## config.mk

```make
export PLATFORM = asap7
export DESIGN_NAME = alu_exec_unit_flat
export DESIGN_NICKNAME = d
export VERILOG_FILES = /design/src/rtl/alu_pkg.sv /design/src/rtl/alu_exec_unit_if.sv /design/src/rtl/alu_mult_seq.sv /design/src/rtl/alu_exec_unit.sv /design/src/flat_wrapper.sv
export SDC_FILE = /design/constraint.sdc
export NUM_CORES = 1
export LEC_CHECK = 0
export BUFFER_PORTS_ARGS = -buffer_cell BUFx3_ASAP7_75t_R
export CAP_MARGIN = 20
export CORE_ASPECT_RATIO = 0.7
export CORE_MARGIN = 1.2
export CORE_UTILIZATION = 55
export CORNER = WC
export CTS_CLUSTER_SIZE = 24
export DETAILED_ROUTE_END_ITERATION = 6
export GPL_ROUTABILITY_DRIVEN = 0
export PLACE_DENSITY = 0.81
export SKIP_CTS_REPAIR_TIMING = 1
export SYNTH_ARGS = -nofsm -noshare
export SYNTH_HDL_FRONTEND = slang
export SYNTH_SLANG_ARGS = --single-unit
```

## constraint.sdc

```tcl
# times in ps, capacitances in fF
create_clock -name clk -period 2910 [get_ports clk]
set_clock_uncertainty 10 [all_clocks]
set_input_delay 436.5 -clock clk [delete_from_list [all_inputs] [get_ports clk]]
set_output_delay 436.5 -clock clk [all_outputs]
set_load 1 [all_outputs]
```

## src/rtl/alu_pkg.sv

```systemverilog
// Shared ALU definitions: operation codes, FSM state encoding and decode helpers.
// Used by the execution unit, the control logic and the operand selector.
package alu_pkg;

  localparam logic [6:0] OP_ADD    = 7'b0000000;
  localparam logic [6:0] OP_SUB    = 7'b0000001;
  localparam logic [6:0] OP_AND    = 7'b0000010;
  localparam logic [6:0] OP_XOR    = 7'b0000011;
  localparam logic [6:0] OP_ADDI   = 7'b0000100;
  localparam logic [6:0] OP_COMPI  = 7'b0000101;
  localparam logic [6:0] OP_SHLL   = 7'b0100000;
  localparam logic [6:0] OP_SHRL   = 7'b0100001;
  localparam logic [6:0] OP_SHRA   = 7'b0100010;
  localparam logic [6:0] OP_LWADDR = 7'b0110000;
  localparam logic [6:0] OP_SWADDR = 7'b0110001;
  localparam logic [6:0] OP_MUL    = 7'b1000000;

  typedef enum logic [1:0] {
    IDLE  = 2'd0,
    SHIFT = 2'd1,
    MUL   = 2'd2
  } alu_state_e;

  function automatic logic is_shift_op(input logic [6:0] op);
    return (op == OP_SHLL) || (op == OP_SHRL) || (op == OP_SHRA);
  endfunction

endpackage

```

## src/rtl/alu_exec_unit_if.sv

```systemverilog
// Request/response bundle between the issue logic (master) and the ALU (slave).
interface alu_exec_unit_if;

  logic        start;
  logic [31:0] input1;
  logic [31:0] input2;
  logic [6:0]  aluOp;
  logic        busy;
  logic        done;
  logic [31:0] result;
  logic        carry;
  logic        zero;
  logic        sign;
  logic        overflow;
  logic        illegalOp;

  modport master (
    output start, input1, input2, aluOp,
    input  busy, done, result, carry, zero, sign, overflow, illegalOp
  );

  modport slave (
    input  start, input1, input2, aluOp,
    output busy, done, result, carry, zero, sign, overflow, illegalOp
  );

endinterface

```

## src/rtl/alu_mult_seq.sv

```systemverilog
// 32-step shift-add unsigned multiplier; only instantiated when ALU_MULT_EN is defined.
// last is high during the final step; product shows the value being loaded on that step.
module alu_mult_seq (
  input  logic        clk,
  input  logic        rst,
  input  logic        load,
  input  logic [31:0] a,
  input  logic [31:0] b,
  output logic        last,
  output logic [63:0] product
);

  logic [63:0] prod_q, prod_d;
  logic [31:0] mcand_q, mcand_d;
  logic [5:0]  cnt_q, cnt_d;
  logic [32:0] partial;

  // Upper half accumulates the multiplicand while the multiplier drains out of the lower half.
  always_comb begin
    prod_d  = prod_q;
    mcand_d = mcand_q;
    cnt_d   = cnt_q;
    partial = {1'b0, prod_q[63:32]} + (prod_q[0] ? {1'b0, mcand_q} : 33'd0);
    if (load) begin
      prod_d  = {32'd0, b};
      mcand_d = a;
      cnt_d   = 6'd32;
    end else if (cnt_q != 6'd0) begin
      prod_d = {partial, prod_q[31:1]};
      cnt_d  = cnt_q - 6'd1;
    end
  end

  always_ff @(posedge clk or posedge rst) begin
    if (rst) begin
      prod_q  <= '0;
      mcand_q <= '0;
      cnt_q   <= '0;
    end else begin
      prod_q  <= prod_d;
      mcand_q <= mcand_d;
      cnt_q   <= cnt_d;
    end
  end

  assign last    = (cnt_q == 6'd1);
  assign product = prod_d;

endmodule

```

## src/rtl/alu_exec_unit.sv

```systemverilog
// ALU execution unit: single-cycle add/sub/logic, one-bit-per-cycle shifts and,
// when ALU_MULT_EN is defined, a 32-cycle sequential multiply (otherwise MUL is illegal).
module alu_exec_unit
  import alu_pkg::*;
(
  input  logic           clk,
  input  logic           rst,
  alu_exec_unit_if.slave bus
);

  alu_state_e  state_q, state_d;
  logic [31:0] result_q, result_d;
  logic        carry_q, carry_d, zero_q, zero_d, sign_q, sign_d;
  logic        ovf_q, ovf_d, illegal_q, illegal_d, done_q, done_d;
  logic [31:0] shift_q, shift_d;
  logic [4:0]  cnt_q, cnt_d;
  logic [6:0]  op_q, op_d;

  logic [4:0]  shamt;
  logic        sub_sel;
  logic [31:0] add_a, add_b;
  logic [32:0] sum;
  logic        add_ovf;
  logic [31:0] step_val;
  logic        step_out;
  logic        fin, c_val, v_val, ill_val;
  logic [31:0] res_val;

`ifdef ALU_MULT_EN
  logic        mul_load, mul_last;
  logic [63:0] mul_prod;

  alu_mult_seq u_mult (
    .clk     (clk),
    .rst     (rst),
    .load    (mul_load),
    .a       (bus.input1),
    .b       (bus.input2),
    .last    (mul_last),
    .product (mul_prod)
  );
`endif

  assign shamt = bus.input2[4:0];

  // Subtraction is A + ~B + 1; COMPI forces A to zero so the same adder gives 0 - B.
  always_comb begin
    sub_sel = (bus.aluOp == OP_SUB) || (bus.aluOp == OP_COMPI);
    add_a   = (bus.aluOp == OP_COMPI) ? 32'd0 : bus.input1;
    add_b   = sub_sel ? ~bus.input2 : bus.input2;
    sum     = {1'b0, add_a} + {1'b0, add_b} + {32'd0, sub_sel};
    add_ovf = (add_a[31] == add_b[31]) && (sum[31] != add_a[31]);
  end

  always_comb begin
    step_val = shift_q;
    step_out = 1'b0;
    case (op_q)
      OP_SHLL: {step_out, step_val} = {shift_q, 1'b0};
      OP_SHRL: {step_val, step_out} = {1'b0, shift_q};
      default: {step_val, step_out} = {shift_q[31], shift_q};
    endcase
  end

  always_ff @(posedge clk or posedge rst) begin
    if (rst) state_q <= IDLE;
    else     state_q <= state_d;
  end

  always_comb begin
    state_d = state_q;
    case (state_q)
      IDLE: begin
        if (bus.start && is_shift_op(bus.aluOp) && (shamt != 5'd0)) state_d = SHIFT;
`ifdef ALU_MULT_EN
        if (bus.start && (bus.aluOp == OP_MUL)) state_d = MUL;
`endif
      end
      SHIFT: if (cnt_q == 5'd1) state_d = IDLE;
`ifdef ALU_MULT_EN
      MUL:   if (mul_last) state_d = IDLE;
`endif
      default: state_d = IDLE;
    endcase
  end

  // fin marks the cycle whose edge publishes result and flags together with done.
  always_comb begin
    fin     = 1'b0;
    res_val = '0;
    c_val   = 1'b0;
    v_val   = 1'b0;
    ill_val = 1'b0;
    shift_d = shift_q;
    cnt_d   = cnt_q;
    op_d    = op_q;
`ifdef ALU_MULT_EN
    mul_load = 1'b0;
`endif
    case (state_q)
      IDLE: begin
        if (bus.start) begin
          op_d = bus.aluOp;
          case (bus.aluOp)
            OP_ADD, OP_ADDI, OP_LWADDR, OP_SWADDR, OP_SUB, OP_COMPI: begin
              fin     = 1'b1;
              res_val = sum[31:0];
              c_val   = sum[32];
              v_val   = add_ovf;
            end
            OP_AND: begin
              fin     = 1'b1;
              res_val = bus.input1 & bus.input2;
            end
            OP_XOR: begin
              fin     = 1'b1;
              res_val = bus.input1 ^ bus.input2;
            end
            OP_SHLL, OP_SHRL, OP_SHRA: begin
              if (shamt == 5'd0) begin
                fin     = 1'b1;
                res_val = bus.input1;
              end else begin
                shift_d = bus.input1;
                cnt_d   = shamt;
              end
            end
`ifdef ALU_MULT_EN
            OP_MUL: mul_load = 1'b1;
`endif
            default: begin
              fin     = 1'b1;
              ill_val = 1'b1;
            end
          endcase
        end
      end
      SHIFT: begin
        shift_d = step_val;
        cnt_d   = cnt_q - 5'd1;
        if (cnt_q == 5'd1) begin
          fin     = 1'b1;
          res_val = step_val;
          c_val   = step_out;
        end
      end
`ifdef ALU_MULT_EN
      MUL: begin
        if (mul_last) begin
          fin     = 1'b1;
          res_val = mul_prod[31:0];
          v_val   = |mul_prod[63:32];
        end
      end
`endif
      default: ;
    endcase

    done_d    = fin;
    result_d  = fin ? res_val : result_q;
    carry_d   = fin ? c_val : carry_q;
    ovf_d     = fin ? v_val : ovf_q;
    illegal_d = fin ? ill_val : illegal_q;
    zero_d    = fin ? (!ill_val && (res_val == 32'd0)) : zero_q;
    sign_d    = fin ? res_val[31] : sign_q;
  end

  always_ff @(posedge clk or posedge rst) begin
    if (rst) begin
      result_q  <= '0;
      carry_q   <= 1'b0;
      zero_q    <= 1'b0;
      sign_q    <= 1'b0;
      ovf_q     <= 1'b0;
      illegal_q <= 1'b0;
      done_q    <= 1'b0;
      shift_q   <= '0;
      cnt_q     <= '0;
      op_q      <= '0;
    end else begin
      result_q  <= result_d;
      carry_q   <= carry_d;
      zero_q    <= zero_d;
      sign_q    <= sign_d;
      ovf_q     <= ovf_d;
      illegal_q <= illegal_d;
      done_q    <= done_d;
      shift_q   <= shift_d;
      cnt_q     <= cnt_d;
      op_q      <= op_d;
    end
  end

  assign bus.busy      = (state_q != IDLE);
  assign bus.done      = done_q;
  assign bus.result    = result_q;
  assign bus.carry     = carry_q;
  assign bus.zero      = zero_q;
  assign bus.sign      = sign_q;
  assign bus.overflow  = ovf_q;
  assign bus.illegalOp = illegal_q;

endmodule

```

## src/flat_wrapper.sv

```systemverilog
// flat-port wrapper written by rule: the top's interface ports become plain ports
module alu_exec_unit_flat import alu_pkg::*;
  (clk, rst, bus_start, bus_input1, bus_input2, bus_aluOp, bus_busy, bus_done, bus_result, bus_carry, bus_zero, bus_sign, bus_overflow, bus_illegalOp);
  alu_exec_unit_if bus_i ();
  input  logic clk;
  input  logic rst;
  input wire logic [$bits(bus_i.start)-1:0] bus_start;
  input wire logic [$bits(bus_i.input1)-1:0] bus_input1;
  input wire logic [$bits(bus_i.input2)-1:0] bus_input2;
  input wire logic [$bits(bus_i.aluOp)-1:0] bus_aluOp;
  output wire logic [$bits(bus_i.busy)-1:0] bus_busy;
  output wire logic [$bits(bus_i.done)-1:0] bus_done;
  output wire logic [$bits(bus_i.result)-1:0] bus_result;
  output wire logic [$bits(bus_i.carry)-1:0] bus_carry;
  output wire logic [$bits(bus_i.zero)-1:0] bus_zero;
  output wire logic [$bits(bus_i.sign)-1:0] bus_sign;
  output wire logic [$bits(bus_i.overflow)-1:0] bus_overflow;
  output wire logic [$bits(bus_i.illegalOp)-1:0] bus_illegalOp;
  assign bus_i.start = bus_start;
  assign bus_i.input1 = bus_input1;
  assign bus_i.input2 = bus_input2;
  assign bus_i.aluOp = bus_aluOp;
  assign bus_busy = bus_i.busy;
  assign bus_done = bus_i.done;
  assign bus_result = bus_i.result;
  assign bus_carry = bus_i.carry;
  assign bus_zero = bus_i.zero;
  assign bus_sign = bus_i.sign;
  assign bus_overflow = bus_i.overflow;
  assign bus_illegalOp = bus_i.illegalOp;
  alu_exec_unit u_core (.clk(clk), .rst(rst), .bus(bus_i));
endmodule
```

* After elaboration in Yosys (flattened, before gate mapping)
Cells that the tools add are included.
** Operators by class
- Add/sub/neg operators :: 3
- Eq/ne operators :: 21
- Multiplexer cells :: 35
- Bitwise operators :: 3
- Reduce and logical (&&, ||, !) cells :: 21
** Operators with widths (number)
- two-way mux 32 bit :: 8
- case mux 32 bit (2 select lines) :: 3
- case mux 32 bit (4 select lines) :: 1
- == test 7 x 6 -> 1 bit, second input constant :: 7
- adder 32 x 32 -> 33 bit :: 1
- adder 33 x 1 -> 33 bit :: 1
- bitwise AND 32 bit :: 1
- zero test 32 bit :: 1
- NOT 32 bit :: 1
- XOR 32 bit :: 1
- two-way mux 5 bit :: 3
- == test 7 x 2 -> 1 bit, second input constant :: 2
- == test 7 x 3 -> 1 bit, second input constant :: 2
- two-way mux 1 bit :: 14
- OR reduction 11 bit :: 1
- case mux 5 bit (2 select lines) :: 1
- == test 7 x 1 -> 1 bit, second input constant :: 1
- zero test 7 bit :: 1
- != test 2 x 1 -> 1 bit, second input constant :: 3
- OR reduction 6 bit :: 1
- == test 5 x 1 -> 1 bit, second input constant :: 1
- zero test 5 bit :: 1
- nonzero test 5 bit :: 1
- subtractor 5 x 1 -> 5 bit, second input constant :: 1
- 15 further kinds :: 25
** Storage, ports and cells
- Bits in registers :: 84
- Bits of input ports :: 74
- Output and inout port bits :: 39
- Logic and storage cells :: 94

* Longest topological paths before layout
Gate-level depths: netlist of the first run.
- Depth in word-level cells :: 10
- Gate-level depth with buffers :: 20
- Mapped depth without buffers :: 16

* Least setup slack after synthesis of the first run
OpenSTA, ideal clock, no wires.
- Path type :: input to register
- Start :: input port bus_aluOp[4]
- End :: register u_core.zero_q, in the netlist u_core.bus.zero
- Library setup time :: 38.5 ps
- Data arrival time :: 1435.0 ps
- Required time :: 2861.5 ps
- Slack :: 1426.5 ps
- Stages :: 18
- Path buffers :: 4
- Path through :: BUFx3 NOR3x1 AND4x1 BUFx2 BUFx2 BUFx2 XNOR2x2 FAx1 AO22x1 OA21x2 OR4x1 OR5x1 OR5x1 OR5x1 OR5x1 OR5x1 OR4x1 OAI21x1
** Between the ends
- Word-level cells in the longest chain between the ends :: 10
- Elaborated cells on any way between the ends :: 31
- Those cells by class :: add/sub: 2; eq/ne: 10; mux: 11; reduce/logical: 8
** Ends and longest elaborated chain
- start: declaration :: line flat_wrapper.sv:10 : input wire logic [$bits(bus_i.aluOp)-1:0] bus_aluOp;
- == test 7 x 1 -> 1 bit / == test 7 x 3 -> 1 bit (equally long branches) :: line alu_exec_unit.sv:48, alu_exec_unit.sv:104, alu_exec_unit.sv:49
- logical OR 1 bit :: line alu_exec_unit.sv:48 : sub_sel = (bus.aluOp == OP_SUB) || (bus.aluOp == OP_COMPI);
- two-way mux 32 bit :: line alu_exec_unit.sv:50 : add_b = sub_sel ? ~bus.input2 : bus.input2;
- adder 32 x 32 -> 33 bit :: line alu_exec_unit.sv:51 : sum = {1'b0, add_a} + {1'b0, add_b} + {32'd0, sub_sel};
- adder 33 x 1 -> 33 bit :: line alu_exec_unit.sv:51
- case mux 32 bit (4 select lines) :: line alu_exec_unit.sv:104 : case (bus.aluOp)
- two-way mux 32 bit :: line alu_exec_unit.sv:102 : if (bus.start) begin
- case mux 32 bit (2 select lines) :: line alu_exec_unit.sv:100 : case (state_q)
- zero test 32 bit :: line alu_exec_unit.sv:164 : zero_d = fin ? (!ill_val && (res_val == 32'd0)) : zero_q;
- logical AND 1 bit :: line alu_exec_unit.sv:164
- end signal: assignment :: line alu_exec_unit.sv:183 : zero_q <= zero_d;
- end: declaration :: line alu_exec_unit.sv:13 : logic carry_q, carry_d, zero_q, zero_d, sign_q, sign_d;
Several ways; a longest one is shown, not always the timed one.
A chain may end at the register's enable or synchronous reset.

* Worst setup path after layout of the first run
- Start :: input port bus_aluOp[1]
- End :: register u_core.zero_q, in the netlist u_core.bus.zero
Same word-level chain as after synthesis.

==> results of run 1 <==
cells by family (layout without fill, tap and decap cells):
group	count (synthesis)	after routing	share of synthesized area (%)
AOI/OAI and AO/OA	594	594	39.1
adders and majority gates	23	23	1.72
and+or+nand+nor	519	519	26.7
xor gates and xnor gates	69	69	6.15
buffers and inverters	276	279	9.05
DFF	82	82	17.3
other	1	82	0.0243
layer usage:
metal	share of wire (%)	vias to the layer above	track usage, %
M1	-	5727	-
M6	0.037	0	0
M2	32	8739	35.1
M5	3.4	6	3.20
M3	45	1820	27.6
M4	20	187	6.98
M7	0	-	0.0273
per-stage QoR:
step / total power, mW / area, sq um
floorplan: 0.103 / 184
global placement: 0.117 / 188
detailed placement: 0.118 / 188
CTS: 0.139 / 190
global route: 0.144 / 190
finish: 0.140 / 190
layout by cell type, fill, tap and decap left out, drive strengths merged, types with 37 or more instances in the layout:
cell       synthesis  layout
AOI21             37      37
OR3               59      59
XNOR2             58      58
AND2             124     124
AO22              45      45
AO21             167     167
TIEHI              1      82
INV              135     140
DFFASRHQN         82      82
NOR2              50      50
AND3              42      42
BUF              141     137
OA21             134     134
OA211             45      45
NAND2            120     120
OAI21             37      37
sequential cells by signal, indices dropped and copies added (netlist names):
register,flops
u_core.bus.carry,1
u_core.bus.done,1
u_core.bus.illegalOp,1
u_core.bus.overflow,1
u_core.bus.result,32
u_core.bus.zero,1
u_core.cnt_q,5
u_core.op_q,7
u_core.shift_q,32
u_core.state_q,1
Yosys cell counts, types with 4 or more instances:
library cell,number
OA222x2,7
AOI22x1,12
NOR2x1,50
AND4x1,10
OA221x2,4
NAND3x1,6
DFFASRHQNx1,82
NAND2x1,120
OA211x2,45
OR5x1,21
AO222x2,9
BUFx2,138
MAJx2,22
AO32x1,13
OA31x2,18
AND3x1,42
OA22x2,8
AO21x1,167
AO221x1,21
AOI211x1,10
AND2x2,124
AO22x1,45
INVx1,135
AOI21x1,37
OA21x2,134
AOI221x1,6
OR4x1,34
OR3x1,59
OAI22x1,8
AO211x2,9
NOR3x1,7
XOR2x2,11
OR2x2,27
OAI21x1,37
AND5x1,19
XNOR2x2,58
worst reg2reg max path, stage delays in order, from the launching register on:
cell and delay [ps]:
DFFASRHQNx1 190, INVx1 68, OR5x1 144, BUFx2 117, AO32x1 83, OR5x1 69
OR5x1 75, OR5x1 83, OR5x1 77, OR5x1 75, OR4x1 62, OAI21x1 15
report_power, final:
group / internal (mW) / switching [mW] / total (mW) / leakage [nW]
clock: 0.00947 / 0.0116 / 0.0211 / 42.0
combinational: 0.0378 / 0.0365 / 0.0761 / 1870
sequential: 0.0346 / 0.00834 / 0.0431 / 181
total: 0.0818 / 0.0564 / 0.140 / 2090
layout make-up:
type                       instances  area, sq um  area share [%]
timing repair buffer             128         11.1            5.83
multi-input combinational       1205          133            69.7
clock buffer                       9         1.57           0.828
sequential                        82         31.1            16.3
clock inverter                     7         1.14           0.598
inverter                         135         5.96            3.13
tie                               82         3.59            1.88
tap                              110         3.21            1.69
path summary, 6_finish.rpt:
check,from,endpoint,depth (start not counted)
setup / recovery,bus_aluOp[1],u_core.bus.zero$_DFFE_PP0P_,14
hold / removal,u_core.bus.result[14]$_DFFE_PP0P_,u_core.bus.result[14]$_DFFE_PP0P_,1
setup reg to reg,u_core.op_q[0]$_DFFE_PP0P_,u_core.bus.zero$_DFFE_PP0P_,11
hold reg to reg,u_core.bus.result[14]$_DFFE_PP0P_,u_core.bus.result[14]$_DFFE_PP0P_,1
max in group asynchronous,rst,u_core.shift_q[15]$_DFFE_PP0P_,3
min in group asynchronous,rst,u_core.bus.result[0]$_DFFE_PP0P_,2
==> flow_metrics.tcl, run 1 <==
set metrics [dict create \
    status "completed" \
    max_freq_mhz 702 \
    vdd_drop_max_uv 724 \
    yosys-top-cells-area "DFFASRHQNx1 17%, AO21x1 8.1%, OA21x2 7.6%, AND2x2 6.0%, NAND2x1 5.8%" \
    cap_violations 0 \
    dieArea_sq_um 421 \
    wl_m4_mm 1.10 \
    r2r_slack_ps 1812 \
    syn_inst 1564 \
    clk_pin_slew_worst_paths_ps 29 \
    diodes 0 \
    critPathKind "input pin to flip-flop" \
    wl_per_cell_um 3.06 \
    synthArstFlopShare_pct 100 \
    pin_count 113 \
    clock_tree.root_cell "BUFx8" \
    yosys.area.top_type_share_pct 17.3 \
    route.m3.wl_mm 2.39 \
    place_inst 1742 \
    slew_violations 0 \
    syn2layout_area_growth_pct 5.69 \
    die_height_um 17.5 \
    track_usage_pct 14.9 \
    cts.path.max_buffers 2 \
    synthFlopType "DFFASRHQNx1" \
    worstPathCellList "BUFx3, INVx1, AND4x1, BUFx5, AOI221x1, OR4x1, AND4x1, OR4x1, AO222x2, OR5x1, OR5x1, OR5x1, OR4x1, OAI21x1" \
    dpl.hpwl_mm 4.04 \
    portBuffers 112 \
    yosysSeqAreaShare_pct 17.3 \
    maxSlewHeadroom_pct 19.5 \
    rows 55 \
    final_util_pct 59.5 \
    cpMaxStageDelayCell "BUFx5" \
    tns_ps 0 \
    max_stage_delay_ps 105 \
    hp-class "flip-flop to flip-flop" \
    grt_pass1_vias 13900 \
    dr.pass1.iters 4 \
    holdWs_ps 76.4 \
    cts.htree.levels 3 \
    worstPathArrival_ps 1461 \
    p_per_area_nw_per_um2 737 \
    m2_length_mm 1.70 \
    nFillCells 1729 \
    rsz0062_at_grt "no" \
    crit_buf_inv 3 \
    grt_pass1_wl_mm 7.95 \
    layout.cells.non_filler 1758 \
    min_period_ps 1424 \
    worstMarginPinSlew_ps 257 \
    die_width_um 24.0 \
    clk_latency_ps 85 \
    clkSinkCount 82 \
    p_leak_nw 2090 \
    cp_max_fo 65 \
    ys_seq_elements 82 \
    fin_ws_ps 1486 \
    cts_tree "done" \
    end_kind "flip-flop" \
    cts-buffers-inserted 9 \
    vias 16500 \
    finalCritPeriodShare_pct 48.9 \
    required_ps 2946 \
    drt_iter0_markers 602 \
    grt_start_max_net_pins 66 \
    drc 0 \
    startpoint_type "input pin" \
    core_sq_um 320 \
    routed_wl_mm 5.38 \
    critPathTopFamily "simple AND/OR/NAND/NOR gates" \
    pre_cts_slack_ps 1421 \
    setup_viol 0 \
    grt-ovfl-total 0 \
    synth_area_per_cell_sq_um 0.115 \
    drtAntennaViolNets 0 \
    synth.distinct_cells 42 \
    ys_warn_count 1 \
    netlist_area_sq_um 180 \
    finalNetCount 1718 \
    start_util_pct 56.3 \
    drive_gt1_share_pct 38.0 \
    hold_violations 0 \
    via_per_inst 9.37 \
    synth_top_area_cell "DFFASRHQNx1" \
]
(Power assumes the default switching activity.)
==> inputs of run 2 (changes only) <==
Settings changed: PLACE_DENSITY 0.81 to 0.84.
Clock period 2910 ps to 1240 ps, I/O delays scaled along.
==> flow_metrics.tcl, run 2 (synthesis results as in run 1) <==
set metrics [dict create \
    track_usage_pct 14.4 \
    rows 55 \
    worstPathCellList "BUFx3, INVx2, OR3x1, BUFx6f, OA211x2, AOI221x1, OA21x2, AOI211x1, OR4x1, AO222x2, OR5x1, OR5x1, OR5x1, OR4x1, OAI21x1" \
    max_stage_delay_ps 89 \
    hp-class "flip-flop to flip-flop" \
    critPathKind "input pin to flip-flop" \
    die_width_um 24.0 \
    core_sq_um 320 \
    layout_common_cells "167 x AO21x1, 134 x OA21x2, 132 x INVx1" \
    cp_max_fo 45 \
    clk_latency_ps 82 \
    critPathLaunch "bus_aluOp[0]" \
    setup_viol 0 \
    r2r_start "u_core.op_q[0]$_DFFE_PP0P_" \
    route.m3.wl_mm 2.34 \
    dpl.hpwl_mm 4.03 \
    grt_pass1_vias 14100 \
    worstPathArrival_ps 1104 \
    rsz0062_at_grt "no" \
    drive_gt1_share_pct 38.7 \
    finalCritPeriodShare_pct 86.3 \
    hold_violations 0 \
    grt_use_m3_pct 26.9 \
    vias 16600 \
    layout_commonest_cell "AO21x1" \
    end_kind "flip-flop" \
    cts-buffers-inserted 9 \
    cts.htree.levels 3 \
    syn2layout_area_growth_pct 6.36 \
    wl_per_cell_um 2.96 \
    start_util_pct 56.3 \
    grt-ovfl-total 0 \
    timing.rr.end "u_core.bus.zero$_DFFE_PP0P_" \
    min_period_ps 1070 \
    status "completed" \
    drtAntennaViolNets 0 \
    cap_violations 0 \
    slew_violations 0 \
    worstMarginPinSlew_ps 227 \
    tns_ps 0 \
    grt_util_m2_pct 33.5 \
    cp-endpoint "u_core.bus.zero$_DFFE_PP0P_" \
    clk_pin_slew_worst_paths_ps 24 \
    via_per_inst 9.35 \
    path_depth 15 \
    cp_common_cell "OR5x1" \
    startpoint_type "input pin" \
    die_height_um 17.5 \
    p_per_area_nw_per_um2 1690 \
    vdd_drop_max_uv 927 \
    max_freq_mhz 934 \
    routed_wl_mm 5.26 \
    required_ps 1274 \
    top_usage_layer "M2" \
    maxSlewHeadroom_pct 29.2 \
    clkSinkCount 82 \
    dieArea_sq_um 421 \
    r2r_slack_ps 223 \
    clock_tree.root_cell "BUFx8" \
    finalNetCount 1735 \
    cts_tree "done" \
    drc 0 \
    dr.pass1.iters 6 \
    pin_count 113 \
    p_leak_nw 2130 \
    reg2regPathDepth 13 \
    cts.path.max_buffers 2 \
    wl_m4_mm 1.15 \
    grt_pass1_wl_mm 7.80 \
    diodes 0 \
    drt_iter0_markers 586 \
    crit_buf_inv 3 \
    use_m4_pct 7.60 \
    power.total_uw 324 \
    critPathTopFamily "simple AND/OR/NAND/NOR gates" \
    m2_length_mm 1.57 \
    grt_start_max_net_pins 66 \
    portBuffers 112 \
    cpMaxStageDelayCell "OA211x2" \
]
## run 2: cell count changes in the layout (fill, tap and decap cells not counted), sizes merged
cell / before / now
BUF: 137 / 156
CKINVDC: 2 / 1
INV: 140 / 139
## run 2: stage by stage
| step | cells | hold WS, ps | utilization [%] | cell area [sq um] | setup slack (ps) |
|---|---|---|---|---|---|
| after detailed placement | 1759 | 77.7 | 59.1 | 189 | 106 |
| after global placement | 1759 | 75.4 | 59.1 | 189 | 119 |
| after floorplan | 1645 | 69.0 | - | 184 | 7.02 |
| after CTS | 1775 | 77.5 | 59.8 | 191 | 190 |
| after global routing | 1775 | 78.4 | 59.8 | 191 | 167 |
| final | 1775 | 76.7 | 59.8 | 191 | 170 |
## run 2: worst min-delay path by stage
stage                                           start                                 to  cells past startpoint  slack [ps]
detailed placement  u_core.bus.result[22]$_DFFE_PP0P_  u_core.bus.result[22]$_DFFE_PP0P_                      1          78
global placement    u_core.bus.result[22]$_DFFE_PP0P_  u_core.bus.result[22]$_DFFE_PP0P_                      1          75
floorplan                 u_core.bus.zero$_DFFE_PP0P_        u_core.bus.zero$_DFFE_PP0P_                      1          69
finish              u_core.bus.result[22]$_DFFE_PP0P_  u_core.bus.result[22]$_DFFE_PP0P_                      1          77
global route        u_core.bus.result[22]$_DFFE_PP0P_  u_core.bus.result[22]$_DFFE_PP0P_                      1          78
CTS                 u_core.bus.result[22]$_DFFE_PP0P_  u_core.bus.result[22]$_DFFE_PP0P_                      1          78
## run 2: where the power goes
| part | internal, mW | switching (mW) | total, mW |
|---|---|---|---|
| Combinational | 0.0889 | 0.0849 | 0.176 |
| Clock | 0.0242 | 0.0243 | 0.0486 |
| Sequential | 0.0811 | 0.0188 | 0.100 |
## run 2: final cells by class
class / count / area [sq um]
tie cells: 82 / 3.59
repair buffers: 145 / 12.5
multi-input cells: 1205 / 133
clock inverters: 5 / 0.642
inverters: 135 / 5.96
clock buffers: 11 / 1.85
well taps: 110 / 3.21
flip-flops and latches: 82 / 31.1
fillers: 1723 / 128
## run 2: layer usage
metal	part of all wire, %	up-vias
M1	-	5761
M2	30	8670
M3	45	1908
M4	22	219
M5	3.1	33
M6	0.68	0
M7	0	-
==> inputs of run 3 (changes only) <==
Settings changed: ABC_CLOCK_PERIOD_IN_PS set to 1240, SYNTH_HIERARCHICAL set to 1, SYNTH_MINIMUM_KEEP_SIZE set to 0.
==> flow_metrics.tcl, run 3 <==
set metrics [dict create \
    status "completed" \
    internal_power_uw 238 \
    p_switching_uw 155 \
    cp_max_fo 72 \
    drt_iter0_markers 587 \
    syn_inst 1554 \
    grt_pass1_vias 13500 \
    worstPathCellList "BUFx3, INVx1, OR3x1, BUFx6f, OR5x1, OA211x2, OA211x2, OA21x2, AND3x4, NOR3x1, OA31x2, AND5x1, AND5x1, AO32x1" \
    clkPwrFrac_pct 11.5 \
    grt_start_max_net_pins 82 \
    synth.distinct_cells 44 \
    clkSinkCount 82 \
    p_sw_share_pct 39.3 \
    dr.pass1.iters 4 \
    max_freq_mhz 992 \
    required_ps 1276 \
    netlist_area_sq_um 178 \
    yosys-top-cells-area "DFFASRHQNx1 17%, AO21x1 8.7%, OA21x2 8.4%, XNOR2x2 6.2%, BUFx2 5.9%" \
    p_per_area_nw_per_um2 2100 \
    ys_seq_elements 82 \
    grt-ovfl-total 0 \
    track_usage_pct 13.7 \
    min_period_ps 1008 \
    layout_common_cells "178 x AO21x1, 147 x OA21x2, 124 x INVx1" \
    vdd_drop_max_uv 1430 \
    syn2layout_area_growth_pct 5.21 \
    die_height_um 17.5 \
    cts_tree "done" \
    cap_violations 0 \
    start_util_pct 56.1 \
    end_kind "flip-flop" \
    synth-xor-area-share_pct 8.45 \
    vias 15800 \
    finalCritPeriodShare_pct 81.3 \
    drc 0 \
    layout.cells.non_filler 1744 \
    via_per_inst 9.08 \
    routed_wl_mm 4.91 \
    dpl.hpwl_mm 3.72 \
    fin_ws_ps 232 \
    core_sq_um 318 \
    critPathKind "input pin to flip-flop" \
    rows 55 \
    crit_buf_inv 3 \
    hp-class "flip-flop to flip-flop" \
    rsz0062_at_grt "no" \
    pin_count 113 \
    drtAntennaViolNets 0 \
    wl_per_cell_um 2.82 \
    die_width_um 23.9 \
    synth_top_area_cell "DFFASRHQNx1" \
    final_util_pct 59.0 \
    clock_tree.root_cell "BUFx8" \
    portBuffers 112 \
    tns_ps 0 \
    synth_most_common_cell "AO21x1" \
    synth_common_cells "178 x AO21x1, 147 x OA21x2, 145 x BUFx2" \
    critPathTopFamily "simple AND/OR/NAND/NOR gates" \
    ys_warn_count 33 \
    clk_latency_ps 79 \
    holdWs_ps 73.8 \
    drive_gt1_share_pct 39.1 \
    worstMarginPinSlew_ps 295 \
    maxSlewHeadroom_pct 7.97 \
    hold_violations 0 \
    cts-buffers-inserted 9 \
    p_leak_nw 2060 \
    cts.path.max_buffers 2 \
    synthArstFlopShare_pct 100 \
    cts.htree.levels 3 \
    synthSimpleGateAreaFrac_pct 25.0 \
    finalNetCount 1705 \
    synthFlopType "DFFASRHQNx1" \
    synth_comb_area_leader "compound AO/OA/AOI/OAI gates" \
    synth_compound_area_share_pct 37.7 \
    yosysSeqAreaShare_pct 17.4 \
    startpoint_type "input pin" \
    pre_cts_slack_ps 166 \
    pwr-share-comb_pct 57.5 \
    synth_area_per_cell_sq_um 0.115 \
    max_stage_delay_ps 88 \
    grt_pass1_wl_mm 7.36 \
    slew_violations 0 \
    cpMaxStageDelayCell "INVx1" \
    yosys.area.top_type_share_pct 17.4 \
    layout_commonest_cell "AO21x1" \
    diodes 0 \
    clk_pin_slew_worst_paths_ps 25 \
    place_inst 1729 \
    setup_viol 0 \
    worstPathArrival_ps 1044 \
    pwr-share-seq_pct 30.9 \
    synth_fa_ha_area_share_pct 1.88 \
    dieArea_sq_um 418 \
]
[run 3: path summary, 6_finish.rpt]
check | from | to | slack [ps] | cells past startpoint
max | bus_aluOp[0] | u_core/bus.zero$_DFFE_PP0P_ | 232 | 14
min | u_core/bus.result[2]$_DFFE_PP0P_ | u_core/bus.result[2]$_DFFE_PP0P_ | 74 | 1
max reg2reg | u_core/state_q[0]$_DFFE_PP0P_ | u_core/bus.zero$_DFFE_PP0P_ | 391 | 10
min reg2reg | u_core/bus.result[2]$_DFFE_PP0P_ | u_core/bus.result[2]$_DFFE_PP0P_ | 74 | 1
max in group asynchronous | rst | u_core/shift_q[20]$_DFFE_PP0P_ | 856 | 3
min in group asynchronous | rst | u_core/bus.result[3]$_DFFE_PP0P_ | 139 | 2
[run 3: area by class of cell]
cell class	instances	area (sq um)
Clock buffer	11	1.82
Clock inverter	4	0.335
Fill cell	1724	131
Inverter	128	5.69
Multi-Input combinational cell	1193	130
Sequential cell	82	31.1
Tap cell	110	3.21
Tie cell	82	3.59
Timing Repair Buffer	134	11.6
[run 3: cells by family (layout without fill, tap and decap cells)]
group	Yosys count	after routing
adder cells (fa/ha/maj)	25	25
other	1	82
AND/OR/NAND/NOR	478	478
XOR/XNOR	94	94
buffers and inverters	278	277
flip-flops	82	82
AO/OA/AOI/OAI	596	596
[run 3: power by group through the flow]
stage | Combinational, mW | Sequential, mW | Clock, mW
floorplan | 0.183 | 0.118 | 0
global route | 0.236 | 0.124 | 0.0476
finish | 0.227 | 0.122 | 0.0456
detailed placement | 0.224 | 0.123 | 0
CTS | 0.225 | 0.122 | 0.0457
global placement | 0.222 | 0.123 | 0
[run 3: routing by layer]
metal	global-route usage, %	wire [um]
M2	32.7	1530
M3	26.7	2310
M4	5.34	922
M5	2.12	139
M6	0	4
M7	0	0
[run 3: per-stage QoR]
stage               power, mW  instance area (sq um)
CTS                     0.393                    188
finish                  0.395                    188
floorplan               0.301                    182
global placement        0.345                    186
detailed placement      0.347                    186
global route            0.407                    188
